**src/rtl/pipeline.sv**
```systemverilog
// Three-stage arithmetic kernel: F = (A + B + C - D) * D mod 2^N.
// One operand set accepted and one result produced per cycle; 3-cycle latency.
// Ports (positional order is fixed by existing instantiations):
//   F         result, driven only by the stage-3 register
//   A, B, C   operands
//   D         operand; subtrahend in stage 1 and multiplier in stage 3
//   clk       rising-edge clock
//   rst_n     asynchronous active-low reset
//   out_valid high once F holds a result from operands sampled after reset release
module pipeline #(
    parameter int unsigned N = 10
) (
    output logic [N-1:0] F,
    input  logic [N-1:0] A,
    input  logic [N-1:0] B,
    input  logic [N-1:0] C,
    input  logic [N-1:0] D,
    input  logic         clk,
    input  logic         rst_n,
    output logic         out_valid
);

    localparam int unsigned VLD_W = 3;

    logic [N-1:0]     s1_ab_q,  s1_ab_d;
    logic [N-1:0]     s1_cd_q,  s1_cd_d;
    logic [N-1:0]     s1_d_q,   s1_d_d;
    logic [N-1:0]     s2_sum_q, s2_sum_d;
    logic [N-1:0]     s2_d_q,   s2_d_d;
    logic [N-1:0]     f_q,      f_d;
    logic [VLD_W-1:0] vld_q,    vld_d;

    // Datapath next-state; every operation is N bits wide so results wrap mod 2^N.
    // C - D may wrap negative; the modular sum in stage 2 still yields the true value mod 2^N.
    always_comb begin
        s1_ab_d  = A + B;
        s1_cd_d  = C - D;
        s1_d_d   = D;
        s2_sum_d = s1_ab_q + s1_cd_q;
        s2_d_d   = s1_d_q;
        f_d      = s2_sum_q * s2_d_q;
    end

    // Valid tracker: shifts in a 1 per edge after release, saturating at all ones.
    always_comb begin
        vld_d = {vld_q[VLD_W-2:0], 1'b1};
    end

    // All stages update every cycle; reset discards in-flight data.
    always_ff @(posedge clk or negedge rst_n) begin
        if (!rst_n) begin
            s1_ab_q  <= '0;
            s1_cd_q  <= '0;
            s1_d_q   <= '0;
            s2_sum_q <= '0;
            s2_d_q   <= '0;
            f_q      <= '0;
            vld_q    <= '0;
        end else begin
            s1_ab_q  <= s1_ab_d;
            s1_cd_q  <= s1_cd_d;
            s1_d_q   <= s1_d_d;
            s2_sum_q <= s2_sum_d;
            s2_d_q   <= s2_d_d;
            f_q      <= f_d;
            vld_q    <= vld_d;
        end
    end

    assign F         = f_q;
    assign out_valid = vld_q[VLD_W-1];

endmodule

```
**config.mk**
```make
export PLATFORM = asap7
export DESIGN_NAME = pipeline
export DESIGN_NICKNAME = d
export VERILOG_FILES = /design/src/rtl/pipeline.sv
export SDC_FILE = /design/constraint.sdc
export NUM_CORES = 1
export LEC_CHECK = 0
export ABC_AREA = 1
export BUFFER_PORTS_ARGS = -buffer_cell BUFx2_ASAP7_75t_R
export CORE_MARGIN = 1.2
export CORE_UTILIZATION = 50
export CORNER = WC
export CTS_CLUSTER_SIZE = 16
export DETAILED_ROUTE_END_ITERATION = 16
export GPL_ROUTABILITY_DRIVEN = 0
export PLACE_DENSITY_LB_ADDON = 0.3
export SETUP_SLACK_MARGIN = 20.0
export SLEW_MARGIN = 15
export SYNTH_ARGS = -nofsm -noshare
export SYNTH_HDL_FRONTEND = slang
export SYNTH_SLANG_ARGS = --single-unit
export TNS_END_PERCENT = 30
```
**constraint.sdc**
```tcl
# times in ps, capacitances in fF
create_clock -name clk -period 1030 [get_ports clk]
set_clock_uncertainty 5 [all_clocks]
set_input_delay 154.5 -clock clk [delete_from_list [all_inputs] [get_ports clk]]
set_output_delay 154.5 -clock clk [all_outputs]
set_load 5 [all_outputs]
```
## After elaboration in Yosys (flattened, before gate mapping)

Cells that the tools add are included.

| cells by class | value |
|---|---|
| add/subtract/negate cells | 3 |
| $mul | 1 |

Operators by type and width:

| kind | count |
|---|---|
| 10-bit adder | 2 |
| 10-bit by 10-bit multiplier with 10-bit output | 1 |
| 10-bit subtractor | 1 |

| word-level totals | value |
|---|---|
| bits in registers | 63 |
| bits of input ports | 42 |
| logic and storage cells | 11 |

## Depth between registers and ports, before layout

Gate-level depths: netlist of run 1.

| logic depth | value |
|---|---|
| depth after elaboration | 1 |
| mapped depth | 17 |
| gate-level depth less buffers | 16 |

## Worst setup path after synthesis of run 1

No wires, ideal clock.

| timing | value |
|---|---|
| kind | reg2reg |
| start point | register s2_sum_q[5] |
| end point | register f_q[9] (netlist: F[9]) |
| library setup time | 35.7 ps |
| arrival time | 824.9 ps |
| slack | 164.5 ps |
| stages on the path, launching flop included | 14 |
| buffers on the path | 0 |
| clock period less this slack | 865.5 ps |
| cells stage by stage | DFFASRHQNx1 OR2x2 FAx1 FAx1 FAx1 INVx1 FAx1 FAx1 XNOR2x2 XOR2x1 XOR2x2 NOR2x1 OAI21x1 NAND2x2 |

| on the way | value |
|---|---|
| word-level cells in the longest chain between the ends | 1 |

RTL lines:

| element | RTL line | text |
|---|---|---|
| from (decl) | 28 | `logic [N-1:0] s2_sum_q, s2_sum_d;` |
| from (signal assigned) | 63 | `s2_sum_q <= s2_sum_d;` |
| 10-bit by 10-bit multiplier with 10-bit output | 41 | `f_d = s2_sum_q * s2_d_q;` |
| net f_d[9] | 30 | `logic [N-1:0] f_q, f_d;` |
| to (signal assigned) | 57 | `f_q <= '0;` |
| to (signal assigned) | 65 | `f_q <= f_d;` |
| to (decl) | 30 |  |

The timed path passes the listed nets, and every way through them passes these cells.

## Worst setup path after layout of run 1

Ends and elaborated chain as after synthesis.

==> run metrics, run 1 <==
status complete, no violations; synthesized area 63.7 µm²; Skew-Pair Late Insertion Delay 92 ps; largest net degree at the start of global routing 34; Chip Width 13.7 µm; Slew @ Worst Pin 202 ps; Final nets 636; CP Max Fanout 5; fill cell count 636; final hold vios 0; ys flop type DFFASRHQNx1; post-route ant nets 0; Die Area 187 µm²; commonest non-fill, non-tap cell in the layout INVx1; WP data required 1089 ps; core area 124 µm²; cts bufs inserted 9; count of state elements after synthesis 63; area delta synth->final 15.4%; Vias 3,315; most frequent cells in the layout 109 x INVx1, 64 x TIEHIx1, 63 x DFFASRHQNx1; area of the multi-input gates 33.1 µm²; # hold bufs at CTS 0; number of remaining DRC errors 0; part of the cycle the worst path needs 89.6%; row count 41; crit path launch type flip-flop; grt total ovfl 0; Syn Area/Cell 0.147 µm²; CP Class flip-flop to flip-flop; IO Count 53; DP Wirelength 747 µm; Seq. cell area 23.9 µm²; # Post-CTS Setup Buffers 0; setup violators final 0; Min-Delay Path Class flip-flop to flip-flop; gr usage total 6.11%; RSZ-0062 raised after global routing false; Max-Cap Viols 0; Cells after Synth 435; share of cells above drive strength 1 31.7%; fin crit period 923 ps; vias in the first global route 3,585; Slew Viols, Final 0; Max Clock Freq 1080 MHz; setup tns final 0 ps; CTS H-tree depth 3; via-per-instance ratio 5.15; ys async rst share 100%; Initial Util 51.3%; first-pass detailed-route iteration total 3; worst path arrival time 982 ps; Post-Route WL 841 µm; Synth Warn # 1; Diodes inserted 0; initial DRC count 117; Die Ht 13.7 µm; Post-CTS Resized 0; Netlist cell types 32; sequential area share after synthesis 37.5%; clk root buf BUFx4; DR WL/cell 1.31 µm; # port buffers 52; first-pass GRT wire length 1530 µm; CTS tree done; Critical Path End Type flip-flop; Clock Sink Count 63; CTS max path bufs 2; max_slew headroom 36.8%; Worst-path clk slew 35 ps
==> final cells by class <==
| cell class | instances | area share, % |
|---|---|---|
| Clock buffer | 12 | 2.04 |
| Sequential cell | 63 | 32.5 |
| Tap cell | 82 | 3.25 |
| Tie cell | 64 | 3.80 |
| Multi-Input combinational cell | 248 | 45.0 |
| Timing Repair Buffer | 58 | 5.77 |
| Clock inverter | 4 | 0.832 |
| Inverter | 113 | 6.82 |
==> per-stage QoR <==
| stage | setup slack (ps) | utilization [%] | std cells | area [µm²] | hold slack [ps] |
|---|---|---|---|---|---|
| final | 107 | 59.2 | 644 | 73.6 | 58.0 |
| after global routing | 61.5 | 59.2 | 644 | 73.6 | 52.3 |
| after global placement | 128 | 57.5 | 628 | 71.5 | 62.4 |
| after floorplan | 164 | - | 498 | 66.5 | 62.2 |
| after CTS | 105 | 59.2 | 644 | 73.6 | 57.8 |
| after detailed placement | 108 | 57.5 | 628 | 71.5 | 63.0 |
==> sequential cells by signal, summed over array words and instances (netlist names) <==
name / cells
F: 10
s1_ab_q: 10
s1_cd_q: 10
s1_d_q: 10
s2_d_q: 10
s2_sum_q: 10
vld_q: 3
==> per-layer routing <==
| layer | up-vias | wire length (µm) | GRT usage [%] |
|---|---|---|---|
| M1 | 1343 | - | - |
| M2 | 1846 | 275 | 11.3 |
| M3 | 103 | 473 | 13.6 |
| M4 | 23 | 65 | 2.67 |
| M5 | 0 | 27 | 2.20 |
| M6 | 0 | 0 | 0 |
| M7 | - | 0 | 0 |
==> cell usage after synthesis, types with 2 or more instances <==
library cell	instances	area [µm²]
INVx1	109	4.77
OA22x2	2	0.292
MAJx2	2	0.262
XOR2x1	5	0.875
AO221x1	2	0.292
XOR2x2	53	8.50
NAND2x1	12	1.05
INVx2	3	0.175
DFFASRHQNx1	63	23.9
BUFx6f	7	1.02
AND2x2	8	0.700
OAI21x1	10	1.17
OA21x2	8	0.816
NAND3x1	2	0.321
BUFx12f	2	0.525
NAND2x2	2	0.292
NOR2x2	9	1.31
NOR2x1	56	4.90
FAx1	37	7.55
AO22x1	5	0.656
AO21x1	10	0.875
OR2x2	8	0.700
AOI21x1	5	0.583
XNOR2x2	7	1.12
==> logic make-up (layout without fill, tap and decap cells) <==
group,count (synthesis),after routing,synth area share [%]
and+or+nand+nor,100,100,15.4
AOI/OAI and AO/OA,43,43,7.57
other,1,64,0.0686
buffers and inverters,123,187,10.5
DFF,63,63,37.5
adders and majority gates,39,39,12.3
xor gates and xnor gates,66,66,16.7
==> path summary, 6_finish.rpt <==
kind	depth (start not counted)	slack [ps]	start	to
setup reg to reg	12	107	s2_sum_q[5]	F[9]
min in group asynchronous	1	69	rst_n	vld_q[2]
hold reg to reg	1	58	s1_d_q[0]	s2_d_q[0]
max in group asynchronous	2	766	rst_n	s1_cd_q[9]
setup / recovery	12	107	s2_sum_q[5]	F[9]
hold / removal	1	58	s1_d_q[0]	s2_d_q[0]
==> worst max-delay path, cell delays in order, from the launching register on <==
cell and delay [ps]:
DFFASRHQNx1 136, OR2x2 58, FAx1 90, FAx1 116
FAx1 91, INVx1 28, FAx1 91, FAx1 122
AO22x1 67, INVx1 20, AOI21x1 22, OAI21x1 27
NAND2x2 20
Power of run 1 is not shown: default switching activity piles up to over one toggle a cycle in this logic, so the estimate is an artifact.
==> run 2: changes to the inputs <==
==> constraint.sdc (replaced) <==
# times in ps, capacitances in fF
create_clock -name clk -period 1190 [get_ports clk]
set_clock_uncertainty 5 [all_clocks]
set_input_delay 178.5 -clock clk [delete_from_list [all_inputs] [get_ports clk]]
set_output_delay 178.5 -clock clk [all_outputs]
set_load 5 [all_outputs]
==> run metrics, run 2 (synthesized netlist as in run 1, its figures left out) <==
gr usage total 5.82%; number of remaining DRC errors 0; largest net degree at the start of global routing 37; grt total ovfl 0; reg2reg path depth 12; Die Ht 13.7 µm; fill cell count 642; final hold vios 0; Slew Viols, Final 0; final non-filler cell total 639; part of the cycle the worst path needs 79.4%; cell mode on critical path FAx1; CP Class flip-flop to flip-flop; setup violators final 0; hold endpoint s2_d_q[6]; Critical Path End Type flip-flop; Seq. cell area 23.9 µm²; slowest cell delay on critical path 152 ps; WP data required 1248 ps; CP Max Fanout 9; initial DRC count 89; post-route ant nets 0; CTS max path bufs 2; register-to-register setup slack 245 ps; Diodes inserted 0; Critical R2R Launch s2_d_q[1]; crit path launch type flip-flop; Max Clock Freq 1060 MHz; Final nets 631; Min-Delay Path Class flip-flop to flip-flop; fin crit period 945 ps; max_slew headroom 20.7%; setup tns final 0 ps; row count 41; Initial Util 51.3%; RR Endpoint F[9]; status complete, no violations; CTS H-tree depth 3; Post-CTS Resized 0; Post-Route WL 807 µm; share of cells above drive strength 1 31.1%; # hold bufs at CTS 0; area delta synth->final 14.0%; Vias 3,366; Slew @ Worst Pin 254 ps; first-pass GRT wire length 1480 µm; CTS tree done; Chip Width 13.7 µm; Max-Cap Viols 0; placed cell count 623; clk root buf BUFx4; hold path depth 1; Die Area 187 µm²; DR WL/cell 1.26 µm; Worst Path Buf+Inv 2; Skew-Pair Late Insertion Delay 90 ps; # Post-CTS Setup Buffers 0; DP Wirelength 730 µm; crit-path cells OR2x2 -> FAx1 -> FAx1 -> FAx1 -> INVx1 -> FAx1 -> FAx1 -> AO22x1 -> INVx1 -> AOI21x1 -> OAI21x1 -> NAND2x2; core area 124 µm²; RSZ-0062 raised after global routing false; first-pass detailed-route iteration total 4; critical path's top delay family adder cells; area of the multi-input gates 33.1 µm²; via-per-instance ratio 5.27; # port buffers 52; Worst-path clk slew 33 ps; commonest non-fill, non-tap cell in the layout INVx1; worst path arrival time 1003 ps; Clock Sink Count 63; HP Start s1_d_q[6]; slowest stage cell, crit path DFFASRHQNx1; most frequent cells in the layout 109 x INVx1, 64 x TIEHIx1, 63 x DFFASRHQNx1; cts bufs inserted 9; IO Count 53; vias in the first global route 3,617
run 2: changes by cell type in the layout (fill, tap and decap cells not counted):
cell,change
INVx4,-1
BUFx2,-4
INVx3,+2
BUFx8,-1
CKINVDCx5p33,-1
BUFx10,-2
INVx5,+2
run 2: worst max-delay path by stage:
stage,cells past startpoint,end,startpoint
floorplan,13,F[9],s2_sum_q[5]
global placement,12,F[9],s2_d_q[1]
detailed placement,12,F[9],s2_d_q[1]
CTS,12,F[9],s2_d_q[1]
global route,12,F[9],s2_d_q[1]
finish,12,F[9],s2_d_q[1]
run 2: cell type report:
cell class | count | share of cell area, %
clock buffer | 10 | 1.36
tie | 64 | 3.85
clock inverter | 6 | 0.763
inverter | 113 | 6.90
tap | 82 | 3.29
multi-input combinational | 248 | 45.6
sequential | 63 | 32.9
timing repair buffer | 53 | 5.34
run 2: metrics by stage:
stage	cell area [µm²]	worst slack [ps]	hold slack [ps]	util, %
finish	72.6	245	59.9	58.4
global route	72.6	207	61.8	58.4
CTS	72.6	237	59.6	58.4
detailed placement	71.1	240	63.2	57.2
global placement	71.1	265	62.4	57.2
floorplan	66.5	324	62.2	-
run 2: worst reg2reg max path: cells and delay by family, from the launching register on:
family	cells	stage delay (ps)
flops	1	152
buf+inv	2	49
fa+ha+maj	5	506
compound gates	3	117
simple gates	2	89
run 2: per-layer routing:
metal | vias to the layer above | wire [µm] | global-route usage, %
M6 | 0 | 0 | 0
M3 | 125 | 452 | 13.1
M2 | 1891 | 270 | 10.9
M5 | 0 | 24 | 2.05
M4 | 19 | 60 | 2.24
M7 | - | 0 | 0
M1 | 1331 | - | -
Power of run 2 is left out for the same reason.
==> run 3: changes to the inputs <==
--- a/config.mk
+++ b/config.mk
@@ -5,7 +5,7 @@
 export SDC_FILE = /design/constraint.sdc
 export NUM_CORES = 1
 export LEC_CHECK = 0
-export ABC_AREA = 1
+export ABC_AREA = 0
 export BUFFER_PORTS_ARGS = -buffer_cell BUFx2_ASAP7_75t_R
 export CORE_MARGIN = 1.2
 export CORE_UTILIZATION = 50
==> constraint.sdc (replaced) <==
# times in ps, capacitances in fF
create_clock -name clk -period 840 [get_ports clk]
set_clock_uncertainty 5 [all_clocks]
set_input_delay 126 -clock clk [delete_from_list [all_inputs] [get_ports clk]]
set_output_delay 126 -clock clk [all_outputs]
set_load 5 [all_outputs]
==> run metrics, run 3 <==
pwr dens 8360 nW/µm²; fill cell count 597; Initial Util 52.0%; cts bufs inserted 9; Max Clock Freq 1080 MHz; Final Worst Setup Slack -83.8 ps; Synth Warn # 1; slowest cell delay on critical path 110 ps; synthesized area 59.1 µm²; DP Wirelength 707 µm; top cell type's share of synthesized area 40.4%; Post-Route WL 821 µm; largest family of logic cells by synthesized area XOR/XNOR gates; Die Area 176 µm²; Min-Delay Path Class primary input to flip-flop; final hold vios 0; Adder-Cell Fraction of Synth Area 18.1%; CTS max path bufs 2; slowest stage cell, crit path FAx1; area delta synth->final 21.5%; setup violators final 1; failing checks setup timing; CP Max Fanout 2; CTS H-tree depth 3; part of the cycle the worst path needs 110%; core area 114 µm²; Critical Path End Type flip-flop; most frequent cells in the layout 95 x INVx1, 80 x BUFx2, 64 x TIEHIx1; Netlist cell types 24; CP Class flip-flop to flip-flop; ys flop type DFFASRHQNx1; Max-Cap Viols 0; Die Ht 13.3 µm; sequential area share after synthesis 40.4%; crit path launch type flip-flop; top cells by area, synth DFFASRHQNx1 40%, XNOR2x2 13%, FAx1 13%; Placement Setup Slack -78.7 ps; fin crit period 924 ps; Worst-path clk slew 33 ps; Pleak 592 nW; DR WL/cell 1.32 µm; Slew Viols, Final 0; vias in the first global route 3,422; Compound-Gate Fraction of Synth Area 2.12%; row count 39; synth cell count leaders 95 x INVx1, 63 x DFFASRHQNx1, 48 x XNOR2x2, 46 x NOR2x1, 37 x FAx1; WP data required 898 ps; RSZ-0062 raised after global routing true; number of remaining DRC errors 0; dominant cell type by area after synthesis DFFASRHQNx1; placed inst area 69.8 µm²; initial DRC count 55; post-route cell area 71.8 µm²; most frequent cell after synthesis INVx1; # Post-CTS Setup Buffers 0; Slew @ Worst Pin 197 ps; gr usage total 6.17%; final non-filler cell total 623; grt total ovfl 0; placed cell count 607; worst path arrival time 982 ps; post-synthesis simple-gate area fraction 11.7%; first-pass detailed-route iteration total 4; via-per-instance ratio 5.27; first-pass GRT wire length 1430 µm; XOR/XNOR Fraction of Synth Area 19.0%; # hold bufs at CTS 0; clk root buf BUFx4; Diodes inserted 0; Final nets 619; CTS tree done; Cells after Synth 389; count of state elements after synthesis 63; max_slew headroom 38.3%; IR Drop Worst-Case VDD 0.00859 V; ys async rst share 100%; post-route ant nets 0; crit-path cells OR2x2 -> FAx1 -> FAx1 -> FAx1 -> INVx1 -> FAx1 -> FAx1 -> XNOR2x2 -> XNOR2x2 -> XNOR2x2 -> XNOR2x2 -> XNOR2x2 -> XNOR2x1; Vias 3,285; commonest non-fill, non-tap cell in the layout INVx1; register-to-register setup slack -84 ps; # port buffers 52; Skew-Pair Late Insertion Delay 91 ps; Chip Width 13.3 µm; IO Count 53; Syn Area/Cell 0.152 µm²; status complete, but fails checks; Clock Sink Count 63; largest net degree at the start of global routing 33; share of cells above drive strength 1 40.4%
[run 3: final cells by class]
type                       instances  area, µm²  share of cell area [%]
clock buffer                      13       1.65                    2.29
clock inverter                     3      0.277                   0.386
inverter                          95       4.16                    5.79
multi-input combinational        218       30.1                    41.9
sequential                        63       23.9                    33.3
tap                               78       2.27                    3.17
tie                               64       2.80                    3.90
timing repair buffer              89       6.68                    9.30
[run 3: per-layer routing]
| layer | vias up | GRT usage, % | wire length, µm |
|---|---|---|---|
| M6 | 0 | 0 | 0 |
| M5 | 0 | 2.74 | 33 |
| M4 | 29 | 2.26 | 59 |
| M2 | 1851 | 10.9 | 253 |
| M7 | - | 0 | 0 |
| M1 | 1285 | - | - |
| M3 | 120 | 14.1 | 475 |
[run 3: repair_timing]
item / CTS / global route
endpoints found under the setup margin: 3 / 4
resized for setup: 0 / 7
pin swaps: 1 / 3
[run 3: worst paths after layout]
kind	start	cells after the start	endpoint
setup / recovery	s2_d_q[3]	13	F[9]
hold / removal	D[4]	1	s1_d_q[4]
setup reg to reg	s2_d_q[3]	13	F[9]
hold reg to reg	s1_d_q[5]	1	s2_d_q[5]
max in group asynchronous	rst_n	2	s1_d_q[5]
min in group asynchronous	rst_n	1	vld_q[2]
[run 3: metrics by stage]
| step | TNS, ps | hold WS (ps) | utilization, % | power, mW |
|---|---|---|---|---|
| after global routing | -162 | 24.7 | 63.2 | 0.625 |
| after detailed placement | -110 | 63.1 | 61.3 | 0.549 |
| after floorplan | -87.8 | 62.2 | - | 0.479 |
| final | -83.8 | 30.3 | 63.2 | 0.600 |
| after CTS | -104 | 28.2 | 63.0 | 0.604 |
| after global placement | -78.0 | 62.5 | 61.3 | 0.540 |
[run 3: worst max-delay path: cells and delay by family, from the launching register on]
| kind | cells | cell delay, ps |
|---|---|---|
| xor+xnor | 6 | 282 |
| fa+ha+maj | 5 | 433 |
| buf+inv | 1 | 33 |
| flops | 1 | 95 |
| simple gates | 1 | 46 |
[run 3: power breakdown]
group / leakage, nW / switching (mW) / internal, mW
logic: 401 / 0.192 / 0.250
clock network: 33.6 / 0.0260 / 0.0298
registers: 157 / 0.00929 / 0.0927
[run 3: kinds of logic (layout without fill, tap and decap cells)]
group | Yosys count | in the layout
buf+inv | 107 | 200
simple gates | 77 | 77
compound gates | 10 | 10
other cells | 1 | 64
flops | 63 | 63
fa+ha+maj | 61 | 61
xor+xnor | 70 | 70
Power figures use the tool's default switching activity.
